File: src/rtl/day10_pkg.sv
// Shared day 10 types: reader state encoding and the light/button sizing used by
// the reader, solver and output writer.
package day10_pkg;

  function automatic int cnt_w(input int n);
    return (n <= 1) ? 1 : $clog2(n + 1);
  endfunction

  localparam int NUM_LIGHTS_MAX  = 10;
  localparam int NUM_BUTTONS_MAX = 16;
  localparam int NUM_LIGHTS_W    = cnt_w(NUM_LIGHTS_MAX);
  localparam int NUM_BUTTONS_W   = cnt_w(NUM_BUTTONS_MAX);

  typedef enum logic [2:0] {
    INIT,
    HDR_LIGHTS,
    HDR_BUTTONS,
    TARGET,
    BUTTONS,
    READY,
    ERROR
  } reader_state_e;

endpackage

File: src/rtl/axi_stream_if.sv
// Byte-oriented AXI-Stream link: valid/ready handshake with an end-of-record tlast.
interface axi_stream_if #(
  parameter int DATA_WIDTH = 8
);
  logic                  tvalid;
  logic                  tready;
  logic [DATA_WIDTH-1:0] tdata;
  logic                  tlast;

  modport master (output tvalid, output tdata, output tlast, input tready);
  modport slave  (input tvalid, input tdata, input tlast, output tready);
endinterface

File: src/rtl/day10_input_if.sv
// One parsed machine record: counts, target light pattern and per-button masks.
interface day10_input_if #(
  parameter int MAX_NUM_LIGHTS  = 10,
  parameter int MAX_NUM_BUTTONS = 16
);
  localparam int LIGHTS_W  = day10_pkg::cnt_w(MAX_NUM_LIGHTS);
  localparam int BUTTONS_W = day10_pkg::cnt_w(MAX_NUM_BUTTONS);

  logic [LIGHTS_W-1:0]                             num_lights;
  logic [BUTTONS_W-1:0]                            num_buttons;
  logic [MAX_NUM_LIGHTS-1:0]                       target_lights;
  logic [MAX_NUM_BUTTONS-1:0][MAX_NUM_LIGHTS-1:0]  buttons;

  modport producer (output num_lights, output num_buttons, output target_lights, output buttons);
  modport consumer (input num_lights, input num_buttons, input target_lights, input buttons);
endinterface

File: src/rtl/axi_read_vector.sv
// Loads one LSB-first bit vector of vec_length bits; ready with the final beat's handshake (comb).
// Owns tready while busy; a zero-length vector completes in its first cycle without a beat.
module axi_read_vector
  import day10_pkg::*;
#(
  parameter int AXI_DATA_WIDTH = 8,
  parameter int VEC_W          = 10,
  parameter int LEN_W          = cnt_w(VEC_W)
) (
  input  logic                      clk,
  input  logic                      rst_n,
  input  logic                      start,
  input  logic                      clear,
  input  logic [LEN_W-1:0]          vec_length,
  input  logic                      tvalid,
  input  logic [AXI_DATA_WIDTH-1:0] tdata,
  output logic                      tready,
  output logic [VEC_W-1:0]          vec,
  output logic                      ready
);

  localparam int MAX_BEATS = (VEC_W + AXI_DATA_WIDTH - 1) / AXI_DATA_WIDTH;
  localparam int BEAT_W    = cnt_w(MAX_BEATS);

  logic              busy_q;
  logic [BEAT_W-1:0] beat_q;
  logic [BEAT_W-1:0] nbeats_q;
  logic [LEN_W-1:0]  len_q;
  logic [VEC_W-1:0]  vec_q;
  logic [VEC_W-1:0]  vec_merged;
  logic              hs;
  logic              last_beat;

  assign tready    = busy_q && (nbeats_q != '0);
  assign hs        = tready && tvalid;
  assign last_beat = (beat_q == nbeats_q - BEAT_W'(1));
  assign ready     = busy_q && ((nbeats_q == '0) || (hs && last_beat));
  assign vec       = hs ? vec_merged : vec_q;

  // Bits at or above the vector length never leave the reset value of 0.
  always_comb begin
    vec_merged = vec_q;
    for (int i = 0; i < VEC_W; i++) begin
      if ((int'(beat_q) == i / AXI_DATA_WIDTH) && (i < int'(len_q)))
        vec_merged[i] = tdata[i % AXI_DATA_WIDTH];
    end
  end

  always_ff @(posedge clk) begin
    if (!rst_n || clear) begin
      busy_q   <= 1'b0;
      beat_q   <= '0;
      nbeats_q <= '0;
      len_q    <= '0;
      vec_q    <= '0;
    end else if (start) begin
      busy_q   <= 1'b1;
      beat_q   <= '0;
      nbeats_q <= BEAT_W'((int'(vec_length) + AXI_DATA_WIDTH - 1) / AXI_DATA_WIDTH);
      len_q    <= vec_length;
      vec_q    <= '0;
    end else if (ready) begin
      busy_q <= 1'b0;
    end else if (hs) begin
      beat_q <= beat_q + BEAT_W'(1);
      vec_q  <= vec_merged;
    end
  end

endmodule

File: src/rtl/day10_input_reader.sv
// Parses one day 10 machine record per start; reader_ready pulses the cycle after the final beat.
// One beat per cycle, tready only in parse states; DAY10_INPUT_READER_CHECK_EN adds record checks.
module day10_input_reader
  import day10_pkg::*;
#(
  parameter int MAX_NUM_LIGHTS  = NUM_LIGHTS_MAX,
  parameter int MAX_NUM_BUTTONS = NUM_BUTTONS_MAX,
  parameter int AXI_DATA_WIDTH  = 8
) (
  input  logic                    clk,
  input  logic                    rst_n,
  input  logic                    start,
  output logic                    reader_ready,
  output logic                    last_input,
  output logic                    input_error,
  axi_stream_if.slave             data_in,
  day10_input_if.producer         day10_input
);

  localparam int MAX_NUM_LIGHTS_W  = cnt_w(MAX_NUM_LIGHTS);
  localparam int MAX_NUM_BUTTONS_W = cnt_w(MAX_NUM_BUTTONS);

  reader_state_e state_q, state_d;

  logic [MAX_NUM_LIGHTS_W-1:0]                    num_lights_q;
  logic [MAX_NUM_BUTTONS_W-1:0]                   num_buttons_q;
  logic [MAX_NUM_BUTTONS_W-1:0]                   btn_cnt_q;
  logic [MAX_NUM_LIGHTS-1:0]                      target_q;
  logic [MAX_NUM_BUTTONS-1:0][MAX_NUM_LIGHTS-1:0] buttons_q;
  logic                                           last_input_q;

  logic                      tready_int;
  logic                      hs;
  logic                      vec_start;
  logic                      vec_clear;
  logic                      vec_tready;
  logic                      vec_ready;
  logic [MAX_NUM_LIGHTS-1:0] vec;
  logic                      last_btn;
  logic                      rec_err;

  assign hs       = data_in.tvalid && tready_int;
  assign last_btn = (btn_cnt_q == num_buttons_q - MAX_NUM_BUTTONS_W'(1));

  axi_read_vector #(
    .AXI_DATA_WIDTH (AXI_DATA_WIDTH),
    .VEC_W          (MAX_NUM_LIGHTS),
    .LEN_W          (MAX_NUM_LIGHTS_W)
  ) u_read_vec (
    .clk        (clk),
    .rst_n      (rst_n),
    .start      (vec_start),
    .clear      (vec_clear),
    .vec_length (num_lights_q),
    .tvalid     (data_in.tvalid),
    .tdata      (data_in.tdata),
    .tready     (vec_tready),
    .vec        (vec),
    .ready      (vec_ready)
  );

`ifdef DAY10_INPUT_READER_CHECK_EN
  logic is_final;
  logic in_parse;
  logic err_tlast_q;
  logic input_error_q;

  // The record's final beat is the last header beat when there are no lights.
  always_comb begin
    is_final = 1'b0;
    case (state_q)
      HDR_BUTTONS: is_final = (num_lights_q == '0);
      TARGET:      is_final = vec_ready && (num_buttons_q == '0);
      BUTTONS:     is_final = vec_ready && last_btn;
      default:     is_final = 1'b0;
    endcase
  end

  assign in_parse = (state_q == HDR_LIGHTS) || (state_q == HDR_BUTTONS) ||
                    (state_q == TARGET) || (state_q == BUTTONS);

  always_comb begin
    rec_err = 1'b0;
    if (hs && in_parse) begin
      rec_err = (data_in.tlast != is_final);
      if ((state_q == HDR_LIGHTS) && (int'(data_in.tdata[6:0]) > MAX_NUM_LIGHTS))
        rec_err = 1'b1;
      if ((state_q == HDR_BUTTONS) && (int'(data_in.tdata[7:0]) > MAX_NUM_BUTTONS))
        rec_err = 1'b1;
    end
  end

  always_ff @(posedge clk) begin
    if (!rst_n) begin
      err_tlast_q   <= 1'b0;
      input_error_q <= 1'b0;
    end else begin
      input_error_q <= (state_q == ERROR) && (state_d == INIT);
      if (rec_err)
        err_tlast_q <= data_in.tlast;
      else if (state_q == INIT)
        err_tlast_q <= 1'b0;
    end
  end

  assign vec_clear   = (state_q == ERROR);
  assign input_error = input_error_q;
`else
  logic unused_tlast;
  assign unused_tlast = data_in.tlast;
  assign rec_err      = 1'b0;
  assign vec_clear    = 1'b0;
  assign input_error  = 1'b0;
`endif

  always_ff @(posedge clk) begin
    if (!rst_n) state_q <= INIT;
    else        state_q <= state_d;
  end

  always_comb begin
    state_d = state_q;
    case (state_q)
      INIT:        if (start) state_d = HDR_LIGHTS;
      HDR_LIGHTS:  if (hs) state_d = HDR_BUTTONS;
      HDR_BUTTONS: if (hs) state_d = TARGET;
      TARGET:      if (vec_ready) state_d = (num_buttons_q == '0) ? READY : BUTTONS;
      BUTTONS:     if (vec_ready && last_btn) state_d = READY;
      READY:       state_d = INIT;
`ifdef DAY10_INPUT_READER_CHECK_EN
      ERROR:       if (err_tlast_q || (hs && data_in.tlast)) state_d = INIT;
`endif
      default:     state_d = INIT;
    endcase
    if (rec_err) state_d = ERROR;
  end

  always_comb begin
    tready_int   = 1'b0;
    reader_ready = 1'b0;
    case (state_q)
      HDR_LIGHTS,
      HDR_BUTTONS: tready_int = 1'b1;
      TARGET,
      BUTTONS:     tready_int = vec_tready;
      READY:       reader_ready = 1'b1;
`ifdef DAY10_INPUT_READER_CHECK_EN
      ERROR:       tready_int = !err_tlast_q;
`endif
      default:     tready_int = 1'b0;
    endcase
  end

  // Next vector load is armed in the same cycle the previous one completes, so beats stay back-to-back.
  always_comb begin
    vec_start = 1'b0;
    if (!rec_err) begin
      case (state_q)
        HDR_BUTTONS: vec_start = hs;
        TARGET:      vec_start = vec_ready && (num_buttons_q != '0);
        BUTTONS:     vec_start = vec_ready && !last_btn;
        default:     vec_start = 1'b0;
      endcase
    end
  end

  always_ff @(posedge clk) begin
    if (!rst_n) begin
      num_lights_q  <= '0;
      num_buttons_q <= '0;
      btn_cnt_q     <= '0;
      target_q      <= '0;
      buttons_q     <= '0;
      last_input_q  <= 1'b0;
    end else begin
      case (state_q)
        INIT: begin
          if (start) begin
            num_lights_q  <= '0;
            num_buttons_q <= '0;
            btn_cnt_q     <= '0;
            target_q      <= '0;
            buttons_q     <= '0;
            last_input_q  <= 1'b0;
          end
        end
        HDR_LIGHTS: begin
          if (hs) begin
            last_input_q <= data_in.tdata[7];
            num_lights_q <= data_in.tdata[MAX_NUM_LIGHTS_W-1:0];
          end
        end
        HDR_BUTTONS: begin
          if (hs) num_buttons_q <= data_in.tdata[MAX_NUM_BUTTONS_W-1:0];
        end
        TARGET: begin
          if (vec_ready) target_q <= vec;
        end
        BUTTONS: begin
          if (vec_ready) begin
            for (int b = 0; b < MAX_NUM_BUTTONS; b++) begin
              if (btn_cnt_q == MAX_NUM_BUTTONS_W'(b)) buttons_q[b] <= vec;
            end
            btn_cnt_q <= btn_cnt_q + MAX_NUM_BUTTONS_W'(1);
          end
        end
        default: ;
      endcase
    end
  end

  assign data_in.tready            = tready_int;
  assign last_input                = last_input_q;
  assign day10_input.num_lights    = num_lights_q;
  assign day10_input.num_buttons   = num_buttons_q;
  assign day10_input.target_lights = target_q;
  assign day10_input.buttons       = buttons_q;

endmodule
File: src/flat_wrapper.sv
// flat-port wrapper written by rule: the top's interface ports become plain ports
module day10_input_reader_flat import day10_pkg::*;
#(
  parameter int MAX_NUM_LIGHTS  = NUM_LIGHTS_MAX,
  parameter int MAX_NUM_BUTTONS = NUM_BUTTONS_MAX,
  parameter int AXI_DATA_WIDTH  = 8
)
  (clk, rst_n, start, reader_ready, last_input, input_error, data_in_tvalid, data_in_tdata, data_in_tlast, data_in_tready, day10_input_num_lights, day10_input_num_buttons, day10_input_target_lights, day10_input_buttons);
  axi_stream_if data_in_i ();
  day10_input_if #(.MAX_NUM_LIGHTS(MAX_NUM_LIGHTS), .MAX_NUM_BUTTONS(MAX_NUM_BUTTONS)) day10_input_i ();
  input  logic clk;
  input  logic rst_n;
  input  logic start;
  output logic reader_ready;
  output logic last_input;
  output logic input_error;
  input wire logic [$bits(data_in_i.tvalid)-1:0] data_in_tvalid;
  input wire logic [$bits(data_in_i.tdata)-1:0] data_in_tdata;
  input wire logic [$bits(data_in_i.tlast)-1:0] data_in_tlast;
  output wire logic [$bits(data_in_i.tready)-1:0] data_in_tready;
  output wire logic [$bits(day10_input_i.num_lights)-1:0] day10_input_num_lights;
  output wire logic [$bits(day10_input_i.num_buttons)-1:0] day10_input_num_buttons;
  output wire logic [$bits(day10_input_i.target_lights)-1:0] day10_input_target_lights;
  output wire logic [$bits(day10_input_i.buttons)-1:0] day10_input_buttons;
  assign data_in_i.tvalid = data_in_tvalid;
  assign data_in_i.tdata = data_in_tdata;
  assign data_in_i.tlast = data_in_tlast;
  assign data_in_tready = data_in_i.tready;
  assign day10_input_num_lights = day10_input_i.num_lights;
  assign day10_input_num_buttons = day10_input_i.num_buttons;
  assign day10_input_target_lights = day10_input_i.target_lights;
  assign day10_input_buttons = day10_input_i.buttons;
  day10_input_reader #(.MAX_NUM_LIGHTS(MAX_NUM_LIGHTS), .MAX_NUM_BUTTONS(MAX_NUM_BUTTONS), .AXI_DATA_WIDTH(AXI_DATA_WIDTH)) u_core (.clk(clk), .rst_n(rst_n), .start(start), .reader_ready(reader_ready), .last_input(last_input), .input_error(input_error), .data_in(data_in_i), .day10_input(day10_input_i));
endmodule
File: config.mk
export PLATFORM = asap7
export DESIGN_NAME = day10_input_reader_flat
export DESIGN_NICKNAME = d
export VERILOG_FILES = /design/src/rtl/day10_pkg.sv /design/src/rtl/axi_stream_if.sv /design/src/rtl/day10_input_if.sv /design/src/rtl/axi_read_vector.sv /design/src/rtl/day10_input_reader.sv /design/src/flat_wrapper.sv
export SDC_FILE = /design/constraint.sdc
export NUM_CORES = 1
export LEC_CHECK = 0
export BUFFER_PORTS_ARGS = -buffer_cell BUFx2_ASAP7_75t_R
export CELL_PAD_IN_SITES_DETAIL_PLACEMENT = 1
export CELL_PAD_IN_SITES_GLOBAL_PLACEMENT = 2
export CORE_UTILIZATION = 28
export CORNER = BC
export DETAILED_ROUTE_END_ITERATION = 8
export HOLD_SLACK_MARGIN = 10.0
export PLACE_DENSITY_LB_ADDON = 0.1
export REMOVE_ABC_BUFFERS = 1
export SLEW_MARGIN = 0
export SYNTH_ARGS = -nofsm -noshare
export SYNTH_HDL_FRONTEND = slang
export SYNTH_SLANG_ARGS = --single-unit
export TNS_END_PERCENT = 20
File: constraint.sdc
# times in ps, capacitances in fF
create_clock -name clk -period 300 [get_ports clk]
set_input_delay 60 -clock clk [delete_from_list [all_inputs] [get_ports clk]]
set_output_delay 60 -clock clk [all_outputs]
set_load 2 [all_outputs]
File: asap7_excerpts/config.mk
# Some lines of asap7/config.mk
# The design's config.mk overrides what is set with ?=.
export DONT_USE_CELLS          = *x1p*_ASAP7* *xp*_ASAP7*
export DONT_USE_CELLS          += SDF* ICG*
export IO_PLACER_H             ?= M4
export IO_PLACER_V             ?= M5
export PLACE_DENSITY ?= 0.60
export MIN_ROUTING_LAYER       ?= M2
export MIN_CLK_ROUTING_LAYER   ?= M4
export MAX_ROUTING_LAYER       ?= M7
File: asap7_excerpts/tech.lef
# Some lines of asap7/lef/asap7_tech_1x_201209.lef
LAYER M1
  TYPE ROUTING ;
  DIRECTION VERTICAL ;
  PITCH 0.036 ;
  WIDTH 0.018 ;
END M1
LAYER M2
  TYPE ROUTING ;
  DIRECTION HORIZONTAL ;
  WIDTH 0.018 ;
  PITCH 0.045 0.036 ;
END M2
LAYER M3
  TYPE ROUTING ;
  DIRECTION VERTICAL ;
  PITCH 0.036 ;
  WIDTH 0.018 ;
END M3
LAYER M4
  TYPE ROUTING ;
  DIRECTION HORIZONTAL ;
  PITCH 0.048 ;
  WIDTH 0.024 ;
END M4
LAYER M5
  TYPE ROUTING ;
  DIRECTION VERTICAL ;
  PITCH 0.048 ;
  WIDTH 0.024 ;
END M5
LAYER M6
  TYPE ROUTING ;
  DIRECTION HORIZONTAL ;
  PITCH 0.064 ;
  WIDTH 0.032 ;
END M6
LAYER M7
  TYPE ROUTING ;
  DIRECTION VERTICAL ;
  PITCH 0.064 ;
  WIDTH 0.032 ;
  TYPE ROUTING ;
  DIRECTION VERTICAL ;
END M7
# Some lines of asap7/lef/asap7sc7p5t_28_R_1x_220121a.lef
SITE asap7sc7p5t
  CLASS CORE ;
  SIZE 0.054 BY 0.270 ;
END asap7sc7p5t
File: asap7_excerpts/setRC.tcl
# Some lines of asap7/setRC.tcl
# Resistance in kohm and capacitance in fF, per um of wire. Final timing uses extracted values instead.
set_layer_rc -layer M2 -resistance 4.62311E-02 -capacitance 1.84542E-01
set_layer_rc -layer M3 -resistance 3.63251E-02 -capacitance 1.53955E-01
set_layer_rc -layer M4 -resistance 2.03083E-02 -capacitance 1.89434E-01
set_layer_rc -layer M5 -resistance 1.93005E-02 -capacitance 1.71593E-01
set_layer_rc -layer M6 -resistance 1.18619E-02 -capacitance 1.76146E-01
set_layer_rc -layer M7 -resistance 1.25311E-02 -capacitance 1.47030E-01
set_wire_rc -signal -resistance 3.23151E-02 -capacitance 1.73323E-01
set_wire_rc -clock -resistance 5.13971E-02 -capacitance 1.44549E-01
File: asap7_excerpts/cells.lib
/* Parts of the Liberty data used for synthesis and timing (excerpt, values as in the source). It
   holds, for a selection of cell families, the type with the most instances after synthesis of the
   first run. Some cells of the worst setup path after synthesis of the first run are included. Some
   of that path's arcs have their delay table, with only the index points near the path's slews and
   loads. Further tables are examples, with their first few index points only. All files have the
   units and conditions of the first. Everything else is left out. */
/* asap7/lib/NLDM/asap7sc7p5t_AO_RVT_FF_nldm_211120.lib.gz */
library (asap7sc7p5t_AO_RVT_FF_nldm_211120) {
  delay_model : table_lookup;
  capacitive_load_unit (1,ff);
  leakage_power_unit : "1pW";
  time_unit : "1ps";
  voltage_unit : "1V";
  nom_temperature : 0;
  nom_voltage : 0.77;
  operating_conditions (PVT_0P77V_0C) {
    process : 1;
    temperature : 0;
    voltage : 0.77;
  }
  lu_table_template (delay_template_7x7_x1) {
    variable_1 : input_net_transition;
    variable_2 : total_output_net_capacitance;
  }
  cell (AO21x1_ASAP7_75t_R) {
    area : 0.08748;
    pin (Y) {
      direction : output;
      function : "(A1 * A2) + (B)";
      timing () {
        related_pin : "A2";
        timing_sense : positive_unate;
        timing_type : combinational;
        cell_rise (delay_template_7x7_x1) {
          index_1 ("5, 10, 20");
          index_2 ("0.72, 1.44, 2.88");
          values ( \
            "12.3905, 14.6609, 18.7278", \
            "13.773, 16.0403, 20.1113", \
            "15.9433, 18.2661, 22.3658" \
          );
        }
      }
    }
    pin (A1) {
      direction : input;
      capacitance : 0.620008;
    }
    pin (A2) {
      direction : input;
      capacitance : 0.634173;
    }
    pin (B) {
      direction : input;
      capacitance : 0.634463;
    }
  }
}
/* asap7/lib/NLDM/asap7sc7p5t_INVBUF_RVT_FF_nldm_220122.lib.gz */
library (asap7sc7p5t_INVBUF_RVT_FF_nldm_211120) {
  lu_table_template (delay_template_7x7_x1) {
    variable_1 : input_net_transition;
    variable_2 : total_output_net_capacitance;
  }
  cell (BUFx3_ASAP7_75t_R) {
    area : 0.08748;
    pin (Y) {
      direction : output;
      function : "A";
      timing () {
        related_pin : "A";
        timing_sense : positive_unate;
        timing_type : combinational;
        cell_rise (delay_template_7x7_x1) {
          index_1 ("5, 10, 20, 40");
          index_2 ("5.76, 11.52");
          values ( \
            "16.1685, 21.4832", \
            "17.6644, 22.9715", \
            "20.3944, 25.6585", \
            "24.0605, 29.4169" \
          );
        }
      }
    }
    pin (A) {
      direction : input;
      capacitance : 0.693513;
    }
  }
  cell (INVx1_ASAP7_75t_R) {
    area : 0.04374;
    leakage_power () {
      value : 32.6162;
    }
    pin (Y) {
      direction : output;
      function : "!A";
    }
    pin (A) {
      direction : input;
      capacitance : 0.683716;
    }
  }
}
/* asap7/lib/NLDM/asap7sc7p5t_OA_RVT_FF_nldm_211120.lib.gz */
library (asap7sc7p5t_OA_RVT_FF_nldm_211120) {
  lu_table_template (delay_template_7x7_x1) {
    variable_1 : input_net_transition;
    variable_2 : total_output_net_capacitance;
  }
  cell (OA31x2_ASAP7_75t_R) {
    area : 0.2187;
    pin (Y) {
      direction : output;
      function : "(A1 * B1) + (A2 * B1) + (A3 * B1)";
      timing () {
        related_pin : "A3";
        timing_sense : positive_unate;
        timing_type : combinational;
        cell_rise (delay_template_7x7_x1) {
          index_1 ("10, 20, 40");
          index_2 ("1.44, 2.88, 5.76, 11.52");
          values ( \
            "19.6394, 22.3431, 26.8892, 34.9914", \
            "22.4587, 25.1474, 29.6834, 37.7863", \
            "26.8276, 29.5638, 34.2378, 42.4194" \
          );
        }
      }
    }
    pin (A1) {
      direction : input;
      capacitance : 0.976859;
    }
    pin (A2) {
      direction : input;
      capacitance : 0.981166;
    }
    pin (A3) {
      direction : input;
      capacitance : 1.15869;
    }
    pin (B1) {
      direction : input;
      capacitance : 0.556164;
    }
  }
}
/* asap7/lib/NLDM/asap7sc7p5t_SIMPLE_RVT_FF_nldm_211120.lib.gz */
library (asap7sc7p5t_SIMPLE_RVT_FF_nldm_250407) {
  lu_table_template (delay_template_7x7) {
    variable_1 : input_net_transition;
    variable_2 : total_output_net_capacitance;
  }
  cell (AND3x1_ASAP7_75t_R) {
    area : 0.08748;
    cell_leakage_power : 64.4823;
    leakage_power () {
      value : 64.4823;
    }
    pin (Y) {
      direction : output;
      function : "(A * B * C)";
      timing () {
        related_pin : "C";
        timing_sense : positive_unate;
        timing_type : combinational;
        cell_rise (delay_template_7x7) {
          index_1 ("10, 20");
          index_2 ("0.72, 1.44, 2.88");
          values ( \
            "17.804, 20.4043, 24.8589", \
            "19.0026, 21.6116, 26.0782" \
          );
        }
      }
    }
    pin (A) {
      direction : input;
      capacitance : 0.653322;
    }
    pin (B) {
      direction : input;
      capacitance : 0.612447;
    }
    pin (C) {
      direction : input;
      capacitance : 0.645417;
    }
  }
  cell (NAND2x1_ASAP7_75t_R) {
    area : 0.08748;
    pin (Y) {
      direction : output;
      function : "(!A) + (!B)";
      timing () {
        related_pin : "B";
        timing_sense : negative_unate;
        timing_type : combinational;
        cell_rise (delay_template_7x7) {
          index_1 ("5, 10");
          index_2 ("1.44, 2.88");
          values ( \
            "8.31209, 12.2772", \
            "9.91639, 13.8902" \
          );
        }
      }
    }
    pin (A) {
      direction : input;
      capacitance : 1.07898;
    }
    pin (B) {
      direction : input;
      capacitance : 1.08055;
    }
  }
}
/* asap7/lib/NLDM/asap7sc7p5t_SEQ_RVT_FF_nldm_220123.lib */
library (asap7sc7p5t_SEQ_RVT_FF_nldm_220123) {
  power_lut_template (passive_power_template_7x1) {
    variable_1 : input_transition_time;
  }
  cell (DFFHQNx1_ASAP7_75t_R) {
    area : 0.2916;
    leakage_power () {
      value : 150.698;
    }
    pin (QN) {
      direction : output;
      function : "IQN";
    }
    pin (CLK) {
      direction : input;
      capacitance : 0.52201;
      internal_power () {
        when : "(!D * !QN)";
        fall_power (passive_power_template_7x1) {
          index_1 ("5, 10, 20");
          values ( \
            "0.729938, 0.724046, 0.718802" \
          );
        }
      }
    }
    pin (D) {
      direction : input;
      capacitance : 0.62135;
    }
    ff (IQN,IQNN) {
      clocked_on : "CLK";
      next_state : "!D";
    }
  }
}
* Cells and area after synthesis of the first run, for the excerpt's cell types *
cells by type
  cell type         count  area of all instances (sq um)
  DFFHQNx1          207    60.361
  INVx1             207    9.054
  AND3x1            146    12.772
  AO21x1            102    8.923
  NAND2x1           27     2.362
  BUFx3             18     1.575
  OA31x2            3      0.656
  other types (30)  457    48.260
  total             1167   143.963

* Worst setup path after synthesis of the first run, arc by arc *
No wires, ideal clock.

start of the path
  path type = in2reg
  input arrival = 60.0 ps

arc by arc
  cell type  pins     transitions   input slew (ps)  load capacitance (fF)  cell delay (ps)
  BUFx6f     A -> Y   fall -> fall  0.0              7.69                   12.5
  NAND2x1    B -> Y   fall -> rise  9.9              2.36                   12.4
  OA31x2     A3 -> Y  rise -> rise  19.5             5.21                   28.7
  AO211x2    A2 -> Y  rise -> rise  20.6             2.03                   24.3
  BUFx3      A -> Y   rise -> rise  11.7             7.67                   19.9
  AO21x1     A2 -> Y  rise -> rise  18.4             0.69                   15.5
  BUFx3      A -> Y   rise -> rise  8.0              6.45                   17.7
  AND3x1     C -> Y   rise -> rise  16.0             0.65                   18.3
  OA21x2     A2 -> Y  rise -> rise  9.0              0.62                   14.9

at the end point
  arrival time = 224.2 ps
  data required time = 284.9 ps
  setup slack = 60.8 ps

==> results of run 1 <==
## registers in the layout (all words and copies together), names as in the netlist, 2 cells and up
name and flops:
u_core.day10_input.buttons 160, u_core.day10_input.num_lights 4, u_core.state_q 3, u_core.day10_input.target_lights 10
u_core.u_read_vec.len_q 4, u_core.u_read_vec.beat_q 2, u_core.u_read_vec.nbeats_q 2, u_core.btn_cnt_q 5
u_core.u_read_vec.vec_q 10, u_core.day10_input.num_buttons 5
## worst min path at each step
stage	cells after the start	start	endpoint	slack, ps
floorplan	2	u_core.day10_input.target_lights[1]	u_core.day10_input.target_lights[1]	47
global placement	2	u_core.day10_input.target_lights[1]	u_core.day10_input.target_lights[1]	49
detailed placement	2	u_core.day10_input.target_lights[1]	u_core.day10_input.target_lights[1]	49
CTS	3	data_in_tdata[1]	u_core.day10_input.num_buttons[1]	23
global route	3	data_in_tdata[7]	u_core.last_input	21
finish	3	data_in_tdata[7]	u_core.last_input	24
## synth_stat cells (all sizes together)
master  count  share of area
AND2       64          0.039
AND3      147          0.090
AND4       19          0.013
AND5        3         0.0024
AO21      106          0.065
AO211       1         0.0016
AO22       10         0.0091
AO221       1         0.0010
AO32        3         0.0024
AOI21      10         0.0081
AOI211      1         0.0012
AOI221      2         0.0028
BUF        95          0.055
DFFHQN    207           0.42
INV       207          0.063
NAND2      29          0.018
NAND3       5         0.0056
NOR2       22          0.013
NOR3       16          0.019
OA21       60          0.043
OA211      63          0.051
OA31        3         0.0046
OAI21      51          0.041
OR2        15         0.0091
OR3         5         0.0030
OR4        12         0.0085
TIELO       1        0.00030
XNOR2       7         0.0079
XOR2        2         0.0023
## placed cells by master, fill, tap and decap left out, types with 19 or more instances in the layout
cell type | Yosys | layout
BUFx2 | 67 | 194
INVx1 | 207 | 207
AND2x2 | 64 | 64
AND3x1 | 146 | 146
DFFHQNx1 | 207 | 207
BUFx3 | 18 | 20
NOR2x1 | 22 | 22
OA211x2 | 63 | 63
OAI21x1 | 51 | 51
NAND2x1 | 27 | 27
AO21x1 | 102 | 102
OA21x2 | 60 | 60
AND4x1 | 19 | 19
## cell families (layout without fill, tap and decap cells)
kind of cell           count (synthesis)  after routing  share of synthesized area
AND/OR/NAND/NOR                      337            337                      0.222
AO/OA/AOI/OAI                        311            311                      0.231
buffers and inverters                302            448                      0.118
flip-flops                           207            207                      0.419
XOR/XNOR                               9              9                     0.0102
other                                  1              1                   0.000304
## tightest hold or removal path, cell delays in order
cell and delay, ps:
BUFx2 12, AO22x1 15, AND2x2 13
## layout make-up
cell class	count	area, sq um
Inverter	207	9.05
Multi-Input combinational cell	657	66.6
Tap cell	166	4.84
Timing Repair Buffer	221	17.0
Tie cell	1	0.0437
Sequential cell	207	60.4
Clock buffer	20	5.58
Fill cell	2917	344
## layer usage
metal | GRT usage | up-vias
M7 | 0 | -
M6 | 0 | 0
M5 | 0.0159 | 0
M4 | 0.0155 | 134
M3 | 0.161 | 400
M2 | 0.197 | 5965
M1 | - | 4124
## power groups by stage
stage / Combinational, mW / Clock [mW] / Sequential, mW
2_1_floorplan: 0.267 / 0 / 1.13
3_3_place_gp: 0.384 / 0 / 1.12
3_5_place_dp: 0.383 / 0 / 1.12
4_1_cts: 0.384 / 0.928 / 1.09
5_1_grt: 0.399 / 0.957 / 1.09
6_report: 0.379 / 0.914 / 1.09
## per-stage QoR
stage / hold slack, ps / total power [mW] / instances
after floorplan: 47.1 / 1.40 / 1072
after global placement: 49.1 / 1.51 / 1459
after detailed placement: 48.8 / 1.51 / 1459
after CTS: 23.4 / 2.40 / 1479
after global routing: 21.1 / 2.45 / 1479
final: 24.3 / 2.38 / 1479
==> metrics.md, run 1 <==
| Metric | Value |
|---|---|
| Status | `finished clean` |
| Synth warnings | `1` |
| Total number of vias | `10.6k` |
| Max incr delay on CP | `45 ps` |
| DP Area | `158 sq um` |
| NetSw | `0.666 mW` |
| Std-Cell Rows | `83` |
| Gate power share | `0.159` |
| Worst path required time | `240 ps` |
| CP Capture Type | `output port` |
| Crit path max fanout | `8` |
| Layout cell share with drive strength beyond 1 | `0.352` |
| Post-CTS Setup Repair Bufs | `0` |
| Stages on the worst setup path | `6` |
| Vias in the first global route | `9737` |
| Inserted Clock Buffers | `14` |
| Dpl ws | `7.12 ps` |
| ANT cells | `0` |
| WS Path Type | `register to output port` |
| Fin Setup TNS | `0 ps` |
| Tot GR Track Use | `0.0800` |
| Initial Util | `0.284` |
| Clk Latency, worst-skew pair | `63 ps` |
| Sequential element share of the synthesized area | `0.419` |
| RSZ-0062 raised after global routing | `false` |
| Final Slew Violations | `0` |
| Cells after Synth | `1167` |
| WL M4 | `185 um` |
| Leakage power | `114 nW` |
| Critical path's slowest cell | `DFFHQNx1` |
| VDD IR max | `5.08 mV` |
| Dpl hpwl | `2950 um` |
| CP Launch Type | `register` |
| Die span in x | `24.7 um` |
| Clk pwr share | `0.384` |
| Wirelength per Cell | `2.82 um` |
| Residual DRC | `0` |
| M3 wire length | `1980 um` |
| M2 WL | `1890 um` |
| Die area | `609 sq um` |
| Fmax | `3.60 GHz` |
| Tcrit/Tclk final | `0.927` |
| Starting DRT DRC Count | `166` |
| Yosys reg bits | `207` |
| Slew margin rel. | `0.661` |
| Mapped Area | `144 sq um` |
| CTS max path bufs | `3` |
| Skew final | `5.87 ps` |
| Final net count | `1322` |
| Largest net degree at the start of global routing | `68` |
| Final setup violation count | `0` |
| Sw Ratio | `0.280` |
| Worst Setup SP | `u_core.state_q[0]` |
| Pwr per Cell Area | `14600 mW/mm^2` |
| Flop pwr share | `0.457` |
| Resize count post-CTS | `0` |
| Drt pass-1 iters | `4` |
| RePlAce Congestion | `0.517` |
| Layout area overhead | `13.5%` |
| Final Hold Fails | `0` |
| Hold crit path type | `primary input to register` |
| R2R Setup Slk | `25 ps` |
| Avg Cell Area, Syn | `0.123 sq um` |
| CTS tree | `built` |
| Fin util | `0.322` |
| H-tree lvl count | `1` |
| I/O pin cnt | `196` |
| DRT antenna net count | `0` |
| Die height | `24.7 um` |
| Remaining Overflow, GRT | `0` |
| PortBufs | `193` |
| Buf/Inv on CP | `3` |
| Family with the most delay on the worst path | `buffers and inverters` |
| Sink Count | `207` |
| Highest routed layer | `M5` |
| CTS Root Cell | `BUFx8` |
| Total Wirelength | `4180 um` |
| FF-to-FF Start | `u_core.u_read_vec.beat_q[1]` |
| Vias per cell | `7.18` |
| P_int | `1.72 mW` |
| First-pass GRT wire length | `6090 um` |
| Final WS setup | `22.0 ps` |
| Tmin final | `278 ps` |
| Post-Layout Inst Area | `163 sq um` |
| CTS clock-pin slew for the worst setup and hold paths | `15 ps` |
| Cell mode on critical path | `NAND2x1` |
| R2R cell count | `7` |
| Capture point of the worst path | `data_in_tready` |
| Netlist cell types | `37` |
| Worst-margin pin slew | `108 ps` |
| # hold bufs at CTS | `0` |
| Worst R2R End | `u_core.day10_input.buttons[4]` |
| Critical path cell sequence | `BUFx3, INVx1, NAND2x1, NAND2x1, AO32x1, BUFx2` |
| MaxCap Viol Count | `0` |
| Crit path DAT | `218 ps` |
| Core area | `507 sq um` |
(Power assumes the default switching activity.)
==> run 2, diff against run 1 <==
BUFFER_PORTS_ARGS = default   (was -buffer_cell BUFx2_ASAP7_75t_R)
DONT_BUFFER_PORTS = 1   (was default)
==> run 2 against run 1 <==
Effect of this change: routed wire length is 0.36% higher; sequential share of layout area increased by 3.6 points; largest cell class unchanged; via count decreased by 6.3%; highest routed layer unchanged; die area is the same; sequential cell count stayed put; total power down 2.9%; sequential power hardly changed; fmax fell by 1.8%.
==> metrics.md, run 2 (synthesis results as in run 1) <==
| Metric | Value |
|---|---|
| Status | `finished clean` |
| Tcrit/Tclk final | `0.944` |
| Dpl hpwl | `2860 um` |
| WS Path Type | `register to output port` |
| WL M4 | `252 um` |
| Hold crit path type | `primary input to register` |
| CTS clock-pin slew for the worst setup and hold paths | `13 ps` |
| P_int | `1.65 mW` |
| ANT cells | `0` |
| Highest routed layer | `M5` |
| Clk pwr share | `0.375` |
| H-tree lvl count | `1` |
| DRT antenna net count | `0` |
| Total Wirelength | `4190 um` |
| Vias per cell | `7.73` |
| Dpl ws | `33.2 ps` |
| Final Hold Fails | `0` |
| I/O pin cnt | `196` |
| Tot GR Track Use | `0.0803` |
| Clk Latency, worst-skew pair | `65 ps` |
| CP Launch Type | `register` |
| Finished Layout Cells | `1288` |
| CTS max path bufs | `3` |
| Resize count post-CTS | `0` |
| Max incr delay on CP | `43 ps` |
| Final net count | `1130` |
| MaxCap Viol Count | `0` |
| Slew margin rel. | `0.337` |
| Die area | `609 sq um` |
| PortBufs | `0` |
| RePlAce Congestion | `0.520` |
| Crit path max fanout | `14` |
| Gate power share | `0.153` |
| Std-Cell Rows | `83` |
| Layout area overhead | `3.42%` |
| Crit path DAT | `223 ps` |
| Remaining Overflow, GRT | `0` |
| Starting DRT DRC Count | `199` |
| Critical path cell sequence | `BUFx3, NOR2x1, AO21x1, AO32x1` |
| Sink Count | `207` |
| Leakage power | `99.9 nW` |
| Total number of vias | `9959` |
| Drt pass-1 iters | `4` |
| VDD IR max | `4.08 mV` |
| RSZ-0062 raised after global routing | `false` |
| NetSw | `0.660 mW` |
| First-pass GRT wire length | `5980 um` |
| Die height | `24.7 um` |
| Dpl cells | `1260` |
| CP Capture Type | `output port` |
| Flop pwr share | `0.471` |
| Sw Ratio | `0.285` |
| Fin util | `0.294` |
| Residual DRC | `0` |
| Final Slew Violations | `0` |
| M3 wire length | `1940 um` |
| Worst path required time | `240 ps` |
| Worst-margin pin slew | `212 ps` |
| Core area | `507 sq um` |
| Largest net degree at the start of global routing | `122` |
| Wirelength per Cell | `3.25 um` |
| Die span in x | `24.7 um` |
| Critical path's slowest cell | `DFFHQNx1` |
| Final WS setup | `16.9 ps` |
| Vias in the first global route | `9084` |
| Skew final | `7.25 ps` |
| CTS Root Cell | `BUFx8` |
| Fmax | `3.53 GHz` |
| M2 WL | `1850 um` |
| Number of flip-flops in the largest register | `160` |
| Inserted Clock Buffers | `14` |
| Layout cell share with drive strength beyond 1 | `0.242` |
| Tmin final | `283 ps` |
| Initial Util | `0.284` |
| CTS tree | `built` |
| Most frequent cells in the layout | `INVx1 (207), DFFHQNx1 (207), AND3x1 (146), AO21x1 (102), AND2x2 (64)` |
| Pwr per Cell Area | `15500 mW/mm^2` |
| Final setup violation count | `0` |
[run 2: cell count changes in the layout (fill, tap and decap cells not counted), sizes merged]
cell,previous run,this run
BUF,241,48
INV,207,209
[run 2: per-stage QoR]
step | hold slack (ps) | power (mW) | setup TNS [ps] | instance area (sq um)
after global placement | 50.0 | 1.48 | 0 | 143
after CTS | 12.8 | 2.34 | 0 | 149
after global routing | 11.1 | 2.38 | 0 | 149
after floorplan | 47.1 | 1.40 | -3881 | 136
final | 14.6 | 2.31 | 0 | 149
after detailed placement | 49.8 | 1.48 | 0 | 143
[run 2: final timing paths]
check | start | endpoint | slack (ps) | cells after the start
setup / recovery | u_core.state_q[2] | data_in_tready | 17 | 4
hold / removal | rst_n | u_core.day10_input.buttons[73] | 15 | 1
setup reg to reg | u_core.u_read_vec.nbeats_q[1] | u_core.day10_input.buttons[35] | 36 | 6
hold reg to reg | u_core.day10_input.target_lights[1] | u_core.day10_input.target_lights[1] | 50 | 2
[run 2: critical path, delay by kind of cell (launching register included)]
family | cells | cell delay, ps
AO/OA/AOI/OAI | 2 | 52
AND/OR/NAND/NOR | 1 | 35
flip-flops | 1 | 43
buffers and inverters | 1 | 26
[run 2: timing repair]
item                                   CTS  global route
setup buffers                            0             0
endpoints found under the hold margin   11             0
hold buffers                             7             0
[run 2: cell type report]
class	instances	area (sq um)
Inverter	207	9.05
Tap cell	166	4.84
Clock buffer	19	5.07
Timing Repair Buffer	29	2.78
Fill cell	2697	358
Tie cell	1	0.0437
Multi-Input combinational cell	657	66.6
Clock inverter	2	0.146
Sequential cell	207	60.4
[run 2: power by group through the flow]
stage          combinational (mW)  sequential (mW)  clock (mW)
6_report                    0.354             1.09       0.869
5_1_grt                     0.374             1.09       0.914
4_1_cts                     0.360             1.09       0.884
3_5_place_dp                0.357             1.13           0
3_3_place_gp                0.357             1.13           0
2_1_floorplan               0.267             1.13           0
[run 2: per-layer routing]
layer / up-vias / track usage
M7: - / 0
M6: 0 / 0
M5: 0 / 0.0193
M4: 140 / 0.0218
M3: 418 / 0.157
M2: 5658 / 0.194
M1: 3743 / -
